File: config.mk
export PLATFORM = ihp-sg13g2
export DESIGN_NAME = result_sender
export DESIGN_NICKNAME = d
export VERILOG_FILES = /design/src/rtl/result_sender_pkg.sv /design/src/rtl/result_sender_byte_deconcat.sv /design/src/rtl/result_sender.sv
export SDC_FILE = /design/constraint.sdc
export NUM_CORES = 1
export LEC_CHECK = 0
export BUFFER_PORTS_ARGS = -buffer_cell sg13g2_buf_2
export CAP_MARGIN = 20
export CELL_PAD_IN_SITES_DETAIL_PLACEMENT = 1
export CELL_PAD_IN_SITES_GLOBAL_PLACEMENT = 1
export CORE_ASPECT_RATIO = 1.25
export CORE_MARGIN = 20
export CORE_UTILIZATION = 49
export DETAILED_ROUTE_END_ITERATION = 8
export GPL_TIMING_DRIVEN = 0
export PLACE_DENSITY = 0.95
export SYNTH_ARGS = -nofsm -noshare
export SYNTH_HDL_FRONTEND = slang
export SYNTH_SLANG_ARGS = --single-unit
File: constraint.sdc
create_clock -name clk -period 2.4 [get_ports clk]
set_input_delay 0.24 -clock clk [delete_from_list [all_inputs] [get_ports clk]]
set_output_delay 0.24 -clock clk [all_outputs]
set_load 0.01 [all_outputs]
File: src/rtl/result_sender_pkg.sv
// Shared constants and state encoding for the result transmit path.
// The state type is also consumed by the I/O controller for debug visibility.
package result_sender_pkg;

    localparam int BYTES_PER_WORD = 4;

    typedef enum logic [2:0] {
        IDLE,
        FETCH,
        WAIT_RD,
        SEND,
        WAIT_ACK,
        DONE
    } rs_state_t;

endpackage

File: src/rtl/result_sender_byte_deconcat.sv
// Word-to-byte shift register: loads a memory word, presents its low byte,
// and shifts right one byte at a time while tracking the byte position.
module byte_deconcat #(
    parameter int DATAW = 32
) (
    input  logic             clk,
    input  logic             rst,
    input  logic             i_load,
    input  logic [DATAW-1:0] i_word,
    input  logic             i_shift,
    output logic [7:0]       o_byte,
    output logic             o_last
);

    localparam int BYTES = DATAW / 8;
    localparam int BIW   = (BYTES > 1) ? $clog2(BYTES) : 1;

    logic [DATAW-1:0] r_sreg;
    logic [BIW-1:0]   r_byte_idx;

    // A load restarts the byte position so the word goes out LSB first.
    always_ff @(posedge clk) begin
        if (rst) begin
            r_sreg     <= '0;
            r_byte_idx <= '0;
        end else if (i_load) begin
            r_sreg     <= i_word;
            r_byte_idx <= '0;
        end else if (i_shift) begin
            r_sreg     <= r_sreg >> 8;
            r_byte_idx <= r_byte_idx + 1'b1;
        end
    end

    assign o_byte = r_sreg[7:0];
    assign o_last = (r_byte_idx == BIW'(BYTES - 1));

endmodule

File: src/rtl/result_sender.sv
// result_sender: reads result words from data memory and streams their bytes,
// LSB first, to the AXI UART TX channel; pulses done when nbytes have gone out.
module result_sender
    import result_sender_pkg::*;
#(
    parameter int ADDRW  = 12,
    parameter int DATAW  = 8 * BYTES_PER_WORD,
    parameter int RD_LAT = 2
) (
    input  logic             clk,
    input  logic             rst,
    input  logic             i_start,
    input  logic [31:0]      i_nbytes,
    input  logic [ADDRW-1:0] i_base_addr,
    output logic             o_mem_re,
    output logic [ADDRW-1:0] o_mem_addr,
    input  logic [DATAW-1:0] i_mem_rdata,
    output logic             o_axi_we,
    output logic [7:0]       o_axi_wdata,
    input  logic             i_axi_w_busy,
    input  logic             i_axi_w_success,
    output logic             o_busy,
    output logic             o_done
);

    localparam int LATW = (RD_LAT > 1) ? $clog2(RD_LAT) : 1;

    rs_state_t        r_state;
    rs_state_t        w_state_n;
    logic [31:0]      r_remaining;
    logic [ADDRW-1:0] r_word_idx;
    logic [ADDRW-1:0] r_base;
    logic [LATW-1:0]  r_rd_cnt;

    logic             w_rd_last;
    logic             w_load;
    logic             w_shift;
    logic             w_byte_last;
    logic [7:0]       w_byte;

    assign w_rd_last = (r_rd_cnt == LATW'(RD_LAT - 1));
    assign w_load    = (r_state == WAIT_RD) && w_rd_last;
    assign w_shift   = (r_state == WAIT_ACK) && i_axi_w_success;

    byte_deconcat #(
        .DATAW (DATAW)
    ) u_deconcat (
        .clk     (clk),
        .rst     (rst),
        .i_load  (w_load),
        .i_word  (i_mem_rdata),
        .i_shift (w_shift),
        .o_byte  (w_byte),
        .o_last  (w_byte_last)
    );

    always_ff @(posedge clk) begin
        if (rst) begin
            r_state <= IDLE;
        end else begin
            r_state <= w_state_n;
        end
    end

    // Success wins over a simultaneous busy; the last-byte test precedes the
    // end-of-word test so a finished transfer never issues an extra read.
    always_comb begin
        w_state_n = r_state;
        o_mem_re  = 1'b0;
        o_axi_we  = 1'b0;
        o_done    = 1'b0;
        o_busy    = (r_state != IDLE);
        case (r_state)
            IDLE: begin
                if (i_start) begin
                    w_state_n = (i_nbytes == 32'd0) ? DONE : FETCH;
                end
            end
            FETCH: begin
                o_mem_re  = 1'b1;
                w_state_n = WAIT_RD;
            end
            WAIT_RD: begin
                if (w_rd_last) begin
                    w_state_n = SEND;
                end
            end
            SEND: begin
                if (!i_axi_w_busy) begin
                    w_state_n = WAIT_ACK;
                end
            end
            WAIT_ACK: begin
                o_axi_we = 1'b1;
                if (i_axi_w_success) begin
                    if (r_remaining == 32'd1) begin
                        w_state_n = DONE;
                    end else if (w_byte_last) begin
                        w_state_n = FETCH;
                    end else begin
                        w_state_n = SEND;
                    end
                end
            end
            DONE: begin
                o_done    = 1'b1;
                w_state_n = IDLE;
            end
            default: w_state_n = IDLE;
        endcase
    end

    always_ff @(posedge clk) begin
        if (rst) begin
            r_remaining <= '0;
            r_word_idx  <= '0;
            r_base      <= '0;
            r_rd_cnt    <= '0;
        end else begin
            case (r_state)
                IDLE: begin
                    if (i_start && (i_nbytes != 32'd0)) begin
                        r_remaining <= i_nbytes;
                        r_word_idx  <= '0;
                        r_base      <= i_base_addr;
                    end
                end
                FETCH: r_rd_cnt <= '0;
                WAIT_RD: begin
                    r_rd_cnt <= r_rd_cnt + 1'b1;
                    if (w_rd_last) begin
                        r_word_idx <= r_word_idx + 1'b1;
                    end
                end
                WAIT_ACK: begin
                    if (i_axi_w_success) begin
                        r_remaining <= r_remaining - 32'd1;
                    end
                end
                default: ;
            endcase
        end
    end

    // Word offset wraps naturally at the address width.
    assign o_mem_addr  = r_base + r_word_idx;
    assign o_axi_wdata = w_byte;

endmodule

# Word-level counts from Yosys, hierarchy flattened
# Cells that the tools add are included.
# op_classes
n_eq_ne	12
muxes	20
n_addsub	5
n_div	0
magnitude_cmp	0
multipliers	0
n_reduce_logical	16
shift	0
n_bitwise	0
# ops
op	n
2-to-1 mux 32 bit	4
case mux 32 bit (2 select lines)	1
equality test 32 x 1 -> 1 bit (second input constant)	1
logical NOT 32 bit	1
nonzero test 32 bit	1
subtractor 32 x 1 -> 32 bit (second input constant)	1
2-to-1 mux 12 bit	2
case mux 12 bit (2 select lines)	1
2-to-1 mux 3 bit	6
case mux 3 bit (5 select lines)	1
adder 12 x 1 -> 12 bit (second input constant)	1
adder 12 bit	1
!= test 2 bit (second input constant)	5
nonzero test 2 bit	4
equality test 3 x 2 -> 1 bit (second input constant)	2
equality test 3 bit (second input constant)	2
AND reduction 3 bit	2
AND reduction 4 bit	1
equality test 3 x 1 -> 1 bit (second input constant)	1
logical AND 1 bit	3
logical NOT 3 bit	1
2-to-1 mux 1 bit	3
nonzero test 3 bit	1
adder 2 x 1 -> 2 bit (second input constant)	1
other kinds (6)	6
# totals
latch_bits	0
inputBits	81
word_cells	60
output_inout_bits	24
rom_bits	0
n_memories	0
mem_bits_rw	0
register_bits	94

# Depth between registers and ports, before layout
# Gate-level depths: netlist of the first run.
# depth
ltp_word	5
depth_mapped	12

# Cells and area by module
# A second synthesis of the first run with hierarchy kept.
# hier_totals
hier_cells	717
hier_area_um2	10945.1
# modules_own_cells
module	cells_per_inst	area_each_um2	instances	seq_area_each_um2
result_sender	525	7555.8	1	2939.3
byte_deconcat	192	3389.3	1	1665.6

# Worst setup path before layout of the first run
# OpenSTA, ideal clock, no wires.
# synth_path
kind	flip-flop to output port
start	register r_word_idx[0]
end	output o_mem_addr[8]
arrival_time_ns	1.326
path_stages_with_launch	11
path_buffers	3
slack_ns	0.834
cell_sequence	dfrbpq_1 buf_16 a22oi_1 o21ai_1 a21oi_1 a221oi_1 buf_4 buf_16 nor4_1 nor4_2 and4_1
# synth_via
elab_chain_len	1
# synth_lines
element	line_no	text
start: declaration	result_sender.sv:31	logic [ADDRW-1:0] r_word_idx;
start signal: assignment	result_sender.sv:132	r_word_idx <= r_word_idx + 1'b1;
adder 12 bit	result_sender.sv:146	assign o_mem_addr = r_base + r_word_idx;
end: declaration	result_sender.sv:16	output logic [ADDRW-1:0] o_mem_addr,
# No other way between the ends.

# Worst setup path in the final report of the first run
# Ends and elaborated chain as after synthesis.

==> results of run 1 <==
[metrics by stage]
stage                     setup WS, ns  area, sq um   util
final                           0.0806        14300  0.654
after global routing           -0.0824        14300  0.654
after CTS                       0.0197        14200  0.648
after detailed placement         0.149        13200  0.604
after global placement           0.575        12800  0.584
after floorplan                  0.834        11800      -
[synthesized netlist by cell type, drive strengths merged]
cell	n	area, sq um
and3	9	114
or4	1	14.5
a221oi	2	29.0
or2	8	72.6
nand2	102	744
nand2b	5	45.4
a22oi	41	445
mux2	18	327
o21ai	80	726
and4	6	87.1
tiehi	1	7.26
and2	8	72.6
dfrbpq	94	4600
buf	83	869
nand3	23	209
xor2	8	116
a21o	4	50.8
a21oi	92	840
xnor2	17	247
nor4	24	337
nor3	23	216
or3	4	50.8
nor2b	5	45.4
nand4	10	109
inv	18	99.8
nand3b	3	38.1
nor2	88	639
[sequential cells by signal, summed over array words and instances (netlist names)]
name / cells
r_base: 12
r_rd_cnt: 1
r_remaining: 32
r_state: 3
r_word_idx: 12
u_deconcat.r_byte_idx: 2
u_deconcat.r_sreg: 32
[worst register-to-register path, stage delays in order, from the launching register on]
cell and delay, ns:
dfrbpq_1 0.18, buf_2 0.08, buf_1 0.17, nor2_1 0.11, nand2_1 0.06, buf_4 0.10, buf_2 0.14, inv_2 0.08
nand2_1 0.11, buf_2 0.13, buf_2 0.15, buf_2 0.13, buf_1 0.18, nand2_1 0.10, a21oi_1 0.11, a21oi_1 0.07
nor2_1 0.18
[repair_timing]
action	4_1_cts	5_1_grt
setup endpoints to repair	2	23
pin swaps	4	11
setup buffers	26	15
gates resized for setup	4	15
[placed cells by master (no fill, tap or decap)]
| cell | n |
|---|---|
| buf_1 | 132 |
| a21oi_1 | 90 |
| or3_1 | 4 |
| nand2_1 | 101 |
| or2_1 | 8 |
| tiehi | 94 |
| nand3b_1 | 3 |
| inv_2 | 1 |
| a22oi_1 | 41 |
| buf_2 | 133 |
| xor2_1 | 8 |
| mux2_1 | 18 |
| nand2b_1 | 5 |
| nand4_1 | 10 |
| a221oi_1 | 2 |
| nor2_1 | 88 |
| dfrbpq_1 | 93 |
| nor4_2 | 10 |
| nor3_1 | 22 |
| nor4_1 | 14 |
| nand3_1 | 23 |
| buf_4 | 5 |
| xnor2_1 | 17 |
| o21ai_1 | 80 |
| nor3_2 | 1 |
| a21o_1 | 4 |
| or4_1 | 1 |
| buf_16 | 18 |
| and3_1 | 9 |
| dfrbpq_2 | 1 |
| inv_1 | 19 |
| a21oi_2 | 2 |
| nand2_2 | 1 |
| buf_8 | 9 |
| and4_1 | 6 |
| and2_1 | 8 |
| nor2b_1 | 5 |
[power groups by stage]
stage | logic [W] | clock network (W) | registers, W
after floorplan | 0.000359 | 0 | 0.00227
after global placement | 0.000511 | 0 | 0.00228
after detailed placement | 0.000563 | 0 | 0.00228
after CTS | 0.000577 | 0.00152 | 0.00226
after global routing | 0.000656 | 0.00160 | 0.00227
final | 0.000606 | 0.00154 | 0.00226
[final cells by class]
cell class / count / area share
multi-input cells: 581 / 0.393
repair buffers: 198 / 0.119
inverters: 18 / 0.00699
clock buffers: 17 / 0.0525
clock inverters: 2 / 0.000762
tie cells: 94 / 0.0478
flip-flops and latches: 94 / 0.323
plain buffers: 82 / 0.0577
[logic make-up after synthesis]
logic type                after synthesis  share of synthesized area
AOI/OAI and AO/OA                     219                      0.187
xor gates and xnor gates               25                     0.0325
buffers and inverters                 101                     0.0869
DFF                                    94                      0.413
muxes                                  18                     0.0293
other                                   1                   0.000651
and+or+nand+nor                       319                      0.250
[routing by layer]
layer   global-route usage  vias up  routed length [microns]
Metal1                   -     3302                        -
Metal2               0.375     3507                    19300
Metal3               0.172      458                    13600
Metal4             0.00898        6                     3260
Metal5                   0        -                       34
[path summary, 6_finish.rpt]
check | end | start | cells after the start
worst max-delay path | o_mem_addr[8] | r_word_idx[0]$_SDFFE_PP0P_ | 13
worst min-delay path | r_base[6]$_SDFFE_PP0P_ | i_base_addr[6] | 3
worst max register to register | u_deconcat.r_sreg[19]$_SDFFE_PP0P_ | r_state[1]$_SDFFE_PP0P_ | 16
worst min register to register | u_deconcat.r_sreg[4]$_SDFFE_PP0P_ | u_deconcat.r_sreg[4]$_SDFFE_PP0P_ | 2
==> run metrics, run 1 <==
DIE HEIGHT=209 microns; Die X=175 microns; Worst setup EP type=output port; Pwr Density=309 nW/um^2; area of the multi-input gates=5610 sq um; initial antenna violation count=1; Buf/Inv on CP=6; max-fanout violation count=1; final setup violation count=0; proportion of layout cells with a drive suffix above 1=0.167; YS warnings=1; H-Tree Depth=4; Clock Latency Late Sink=0.31 ns; crit path kind=flip-flop to output port; Critical-path top delay cell=a221oi_1; via/cell ratio=6.70; Synth Area per Inst=14.4 sq um; HP Class=input pin to flip-flop; Min Hold Slack=0.104 ns; Num CTS Buffers=17; Setup TNS=0 ns; post-route antenna net violation count=0; Placed Instances=1,033; Peak Freq=0.431 GHz; # Taps=0; combinational share of power=0.137; fin nets=1,167; initial core utilization=0.511; Critical Path AT=2.08 ns; CP Max Fanout=7; Final GP Congestion=0.527; final worst-path cycle share=0.966; root buffer cell=buf_8; # hold bufs at CTS=0; via count=7,273; family with the most delay on the worst path=buffers and inverters; clock share of power=0.349; violated checks=fanout limit; Tot GR Track Use=0.132; global-route wire length before repair=53,700 microns; Critical Path Source Type=flip-flop; port buffer count=103; fillers=1,543; post-synthesis instance total=777; Critical Path RT=2.16 ns; Min Clock Period, post-route=2.32 ns; Sink Count=94; Synth-to-Final Area Change=28.0%; die area=36,500 sq um; internal power=0.00344 W; synth unique cells=36; Final Max Tran Viols=0; # Max-Cap Violations=0; CTS tree=done; status=complete, but fails checks; sequential cell area=4610 sq um; Seq pwr share=0.514; Total Routed Length=36,100 microns; core area=21,800 sq um; number of global-route vias before repair=7,167; critical path's largest stage delay=0.22 ns; worst rel slew slack=0.872; VDD IR max=7.48 mV; clock transition at the registers of the reported paths=0.03 ns; Leakage Power=428 nW; Clock Skew=0.0164 ns; drc violations=0; gr ovfl total=0; n_diodes=0; detailed placer's ending HPWL=24,400 microns; Cell Rows=43; First-pass DRT Iterations=5; FF+latch count, synth=94; DRT iter0 DRCs=660; flop-to-flop setup slack=0.14 ns; Routed WL per cell=33.3 microns; largest net degree at the start of global routing=17; register area share after synthesis=0.413; Switching Share=0.219; Ports=105; RSZ-0062 raised after global routing=yes; Bufs on Longest Clock Path=2; NetSw=0.000967 W; overall power=0.00441 W; Fin. Hold Viols=0; Worst-Margin Slew=0.322 ns; crit-path cells=buf_8 -> a22oi_1 -> o21ai_1 -> buf_1 -> a21oi_2 -> a221oi_1 -> buf_4 -> buf_16 -> buf_16 -> nor4_2 -> nor4_2 -> and4_1 -> buf_2; Mapped Area=11,200 sq um; non-filler cells, final=1,086
No activity file was read; power rests on OpenSTA's default activity.
==> run 2: changes to the inputs <==
- PLACE_DENSITY: 0.95 -> default
- PLACE_DENSITY_LB_ADDON: default -> 0.1
==> run 2 against run 1 <==
  * Power shrank 1.1%
  * The flow finishes with violations (fanout limit, setup timing)
  * Clock-buffer cell count is the same
  * Cell count grew 0.18%
  * Die area is the same
  * Largest cell class unchanged
  * Global-route usage shrank 1.2 points
==> run metrics, run 2 (synthesis results as in run 1) <==
Critical-path top delay cell=a221oi_1; sequential cell area=4610 sq um (about the same); die area=36,500 sq um (unchanged); Critical Path Source Type=flip-flop; Final GP Congestion=0.533 (+1.1%); Buf/Inv on CP=6 (unchanged); post-route worst setup slack=-0.0140 ns (-0.0945 ns); Tot GR Track Use=0.120 (-0.0118); most frequent cells in the layout=buf_1, buf_2, nand2_1; Clock Skew=0.00594 ns (-0.0105 ns); area of the multi-input gates=5600 sq um (-0.29%); Routed WL per cell=29.9 microns (-10%); Worst-Margin Slew=0.351 ns (+0.0291 ns); fillers=1,562 (+1.2%); Fin. Hold Viols=0 (unchanged); Peak Freq=0.414 GHz (-3.9%); n_diodes=0 (unchanged); Placed Instances=1,033 (unchanged); Metal4 Use GR=0.00582 (-0.00316); Critical Path RT=2.16 ns (about the same); initial antenna violation count=0 (-1); critical path's largest stage delay=0.31 ns (+0.09 ns); Min Clock Period, post-route=2.41 ns (+0.0945 ns); fin nets=1,169 (+0.17%); Setup TNS=-0.0140 ns (-0.0140 ns); Num CTS Buffers=17 (unchanged); DIE HEIGHT=209 microns (unchanged); max-fanout violation count=1 (unchanged); Die X=175 microns (unchanged); First-pass DRT Iterations=5 (unchanged); via count=6,781 (-6.8%); Metal3 Resource Use GR=0.155 (-0.0169); CTS tree=done; RSZ-0062 raised after global routing=yes; final worst-path cycle share=1.01 (+0.0394); clock transition at the registers of the reported paths=0.03 ns (about the same); Leakage Power=429 nW (+0.28%); Clock Latency Late Sink=0.30 ns (about the same); VDD IR max=5.32 mV (-29%); Worst setup EP type=output port; grt Metal2 use=0.346 (-0.0294); Cell Rows=43 (unchanged); # Taps=0 (unchanged); Pwr Density=305 nW/um^2 (-1.1%); Total Routed Length=32,500 microns (-10%); crit-path cells=buf_8 -> a22oi_1 -> o21ai_1 -> buf_1 -> nand3_1 -> a221oi_1 -> buf_4 -> buf_16 -> buf_16 -> nor4_2 -> nor4_2 -> and4_1 -> buf_2; Synth-to-Final Area Change=28.0% (about the same); largest net degree at the start of global routing=17 (unchanged); busiest grt layer=Metal2; family with the most delay on the worst path=buffers and inverters; DRT iter0 DRCs=514 (-22%); # Max-Cap Violations=0 (unchanged); placed inst area=13,200 sq um (unchanged); Final Max Tran Viols=0 (unchanged); Ports=105 (unchanged); gr ovfl total=0 (unchanged); HP Class=input pin to flip-flop; post-route antenna net violation count=0 (unchanged); CP Max Fanout=8 (+1); via/cell ratio=6.23 (-6.9%); Sink Count=94 (unchanged); H-Tree Depth=4 (unchanged); dpl ws=0.0269 ns (-0.122 ns); # hold bufs at CTS=0 (unchanged); most common cell after layout, fill and taps aside=buf_1; status=complete, but fails checks; Critical Path AT=2.17 ns (+0.09 ns); core area=21,800 sq um (unchanged); Min Hold Slack=0.117 ns (+0.0135 ns); Bufs on Longest Clock Path=2 (unchanged); global-route wire length before repair=49,500 microns (-7.9%); number of global-route vias before repair=6,892 (-3.8%); final setup violation count=1 (+1); crit path kind=flip-flop to output port; drc violations=0 (unchanged); biggest regs=r_remaining (32), u_deconcat.r_sreg (32); violated checks=fanout limit, setup timing; port buffer count=103 (unchanged); design area=14,300 sq um (about the same); proportion of layout cells with a drive suffix above 1=0.165 (-0.00214); root buffer cell=buf_8; detailed placer's ending HPWL=24,100 microns (-1.4%); initial core utilization=0.511 (unchanged); worst rel slew slack=0.860 (-0.0116); non-filler cells, final=1,088 (+0.18%)
==> run 2: changes by cell type in the layout (fill, tap and decap cells not counted) <==
cell,change
buf_4,+1
a21oi_2,-1
nor4_2,-1
nor4_1,+1
buf_1,+3
buf_2,-2
a21oi_1,+1
dfrbpq_1,-1
dfrbpq_2,+1
==> run 2: final timing paths <==
kind,from,end,slack [ns],cells after the start
worst max-delay path,r_word_idx[0]$_SDFFE_PP0P_,o_mem_addr[8],-0.01,13
worst min-delay path,i_base_addr[9],r_base[9]$_SDFFE_PP0P_,0.12,3
worst max register to register,r_state[1]$_SDFFE_PP0P_,r_remaining[3]$_SDFFE_PP0P_,0.23,16
worst min register to register,u_deconcat.r_sreg[4]$_SDFFE_PP0P_,u_deconcat.r_sreg[4]$_SDFFE_PP0P_,0.30,2
==> run 2: cell type report <==
type	instances	area share
inverters	18	0.00699
tie cells	94	0.0478
flip-flops and latches	94	0.323
multi-input cells	581	0.392
plain buffers	82	0.0577
clock buffers	17	0.0525
repair buffers	200	0.120
clock inverters	2	0.000762
==> run 2: tightest hold or removal path, stage by stage <==
cell and delay [ns]:
buf_2 0.06, nand2_1 0.03, a21oi_1 0.05
==> run 2: what timing repair did <==
action	CTS	global route
resized for setup	6	13
pin swaps	4	8
setup buffers	38	11
setup endpoints to repair	5	19
cloned	0	0
endpoints found under the hold margin	0	0
==> run 2: routing by layer <==
metal,wire [microns],part of all wire
Metal5,0,0
Metal3,12100,0.37
Metal2,18500,0.57
Metal4,1920,0.059
==> run 2: power breakdown <==
part	switching (W)	internal [W]
clock network	0.000500	0.00100
registers	0.0000445	0.00222
logic	0.000374	0.000224
==> run 2: per-stage QoR <==
stage,total power [W],util
floorplan,0.00263,-
global placement,0.00279,0.584
detailed placement,0.00285,0.604
CTS,0.00434,0.651
global route,0.00449,0.654
finish,0.00436,0.654
==> run 3: changes to the inputs <==
- CORE_ASPECT_RATIO: 1.25 -> default
- MAX_ROUTING_LAYER: default -> Metal4
==> run 3 against run 2 <==
  * The flow finishes with violations (fanout limit)
  * Global-route usage increased by 3.4 points
  * Worst setup slack improved by 0.21 ns
  * Routed wire length decreased by 7.2%
  * Critical endpoint unchanged
  * Largest power group unchanged
  * Combinational power decreased by 3%
==> run metrics, run 3 (synthesis results as in run 1) <==
Cell Rows=39 (-9.3%); root buffer cell=buf_8; via/cell ratio=6.13 (-1.6%); crit-path cells=buf_16 -> buf_8 -> a22oi_1 -> o21ai_1 -> nand3_1 -> a221oi_1 -> buf_4 -> buf_16 -> buf_8 -> nor4_1 -> nor4_2 -> and4_1 -> buf_2; Routed WL per cell=28.5 microns (-4.5%); gr ovfl total=0 (unchanged); Critical Path AT=1.96 ns (-0.21 ns); DIE HEIGHT=191 microns (-8.5%); Sink Count=94 (unchanged); Critical Path Source Type=flip-flop; RSZ-0062 raised after global routing=no; clock transition at the registers of the reported paths=0.03 ns (about the same); Peak Freq=0.454 GHz (+9.5%); Synth-to-Final Area Change=25.8%; number of global-route vias before repair=6,571 (-4.7%); VDD IR max=10.7 mV (+100%); # Taps=0 (unchanged); Ports=105 (unchanged); Bufs on Longest Clock Path=2 (unchanged); most frequent cells in the layout=buf_2, buf_1, nand2_1; initial antenna violation count=0 (unchanged); drc violations=0 (unchanged); Critical-path top delay cell=dfrbpq_2; Placed Instances=1,033 (unchanged); Num CTS Buffers=17 (unchanged); critical path's largest stage delay=0.20 ns (-0.11 ns); # hold bufs at CTS=0 (unchanged); Pwr Density=309 nW/um^2 (+1.2%); port buffer count=103 (unchanged); H-Tree Depth=4 (unchanged); CTS tree=done; fin nets=1,138 (-2.7%); Fin. Hold Viols=0 (unchanged); dpl ws=0.139 ns (+0.113 ns); n_diodes=0 (unchanged); final setup violation count=0 (-1); Min Clock Period, post-route=2.20 ns (-0.209 ns); die area=36,400 sq um (-0.21%); biggest regs=r_remaining (32), u_deconcat.r_sreg (32); most common cell after layout, fill and taps aside=buf_2; Worst-Margin Slew=0.311 ns (-0.0398 ns); # Max-Cap Violations=0 (unchanged); Min Hold Slack=0.109 ns (-0.00784 ns); Final GP Congestion=0.673 (+26%); max-fanout violation count=1 (unchanged); CP Max Fanout=8 (unchanged); First-pass DRT Iterations=4 (-1); status=complete, but fails checks; Clock Skew=0.00427 ns (-0.00167 ns); Leakage Power=463 nW (+8.1%); violated checks=fanout limit; worst rel slew slack=0.876 (+0.0159); via count=6,482 (-4.4%); non-filler cells, final=1,057 (-2.8%); Total Routed Length=30,200 microns (-7.2%); largest net degree at the start of global routing=17 (unchanged); post-route antenna net violation count=0 (unchanged); Die X=191 microns (+9.1%); post-route worst setup slack=0.195 ns (+0.209 ns); Final Max Tran Viols=0 (unchanged); initial core utilization=0.502 (-0.00859); Clock Latency Late Sink=0.30 ns (about the same); Worst setup EP type=output port; Tot GR Track Use=0.154 (+0.0340); proportion of layout cells with a drive suffix above 1=0.163 (-0.00180); DRT iter0 DRCs=476 (-7.4%); global-route wire length before repair=46,200 microns (-6.7%); final worst-path cycle share=0.919 (-0.0873); placed inst area=13,200 sq um (unchanged); detailed placer's ending HPWL=24,000 microns (-0.33%); design area=14,000 sq um (-1.7%); Setup TNS=0 ns (+0.0140 ns); Critical Path RT=2.16 ns (about the same); HP Class=input pin to flip-flop; crit path kind=flip-flop to output port; core area=22,200 sq um (+1.7%)
[run 3: cell count changes in the layout (fill, tap and decap cells not counted), sizes merged]
cell,before,now
buf,299,268
[run 3: worst max-delay path: cells and delay by family, from the launching register on]
kind / cells / cell delay (ns)
buf+inv: 6 / 0.52
simple gates: 4 / 0.51
compound gates: 3 / 0.43
flops: 1 / 0.20
[run 3: what timing repair did]
action	in CTS	in global routing
endpoints found under the setup margin	2	4
pin swaps	2	7
setup buffers	2	3
gates resized for setup	2	7
endpoints found under the hold margin	0	0
cloned	0	0
[run 3: final cells by class]
| cell class | instances | area (sq um) |
|---|---|---|
| Inverter | 18 | 99.8 |
| Fill cell | 1628 | 8180 |
| Clock buffer | 17 | 749 |
| Sequential cell | 94 | 4610 |
| Buffer | 83 | 869 |
| Clock inverter | 2 | 10.9 |
| Timing Repair Buffer | 168 | 1440 |
| Tie cell | 94 | 682 |
| Multi-Input combinational cell | 581 | 5580 |
[run 3: metrics by stage]
| step | utilization | total power, W |
|---|---|---|
| final | 0.632 | 0.00434 |
| after global routing | 0.632 | 0.00447 |
| after CTS | 0.629 | 0.00434 |
| after detailed placement | 0.594 | 0.00285 |
| after global placement | 0.575 | 0.00278 |
| after floorplan | - | 0.00263 |
[run 3: report_power, final]
group / internal [W] / switching, W
combinational: 0.000222 / 0.000359
sequential: 0.00222 / 0.0000445
clock: 0.00100 / 0.000493
total: 0.00344 / 0.000896
[run 3: routing by layer]
| metal | track usage | vias up | wire [microns] |
|---|---|---|---|
| Metal1 | - | 3247 | - |
| Metal2 | 0.304 | 3002 | 16800 |
| Metal3 | 0.156 | 233 | 11900 |
| Metal4 | 0.00222 | 0 | 1440 |
| Metal5 | - | - | 0 |
[run 3: path summary, 6_finish.rpt]
check / slack [ns] / from / endpoint / cells after the start
setup / recovery: 0.20 / r_word_idx[0]$_SDFFE_PP0P_ / o_mem_addr[8] / 13
hold / removal: 0.11 / i_mem_rdata[28] / u_deconcat.r_sreg[28]$_SDFFE_PP0P_ / 3
setup reg to reg: 0.20 / r_state[1]$_SDFFE_PP0P_ / r_remaining[30]$_SDFFE_PP0P_ / 16
hold reg to reg: 0.31 / u_deconcat.r_sreg[24]$_SDFFE_PP0P_ / u_deconcat.r_sreg[24]$_SDFFE_PP0P_ / 2
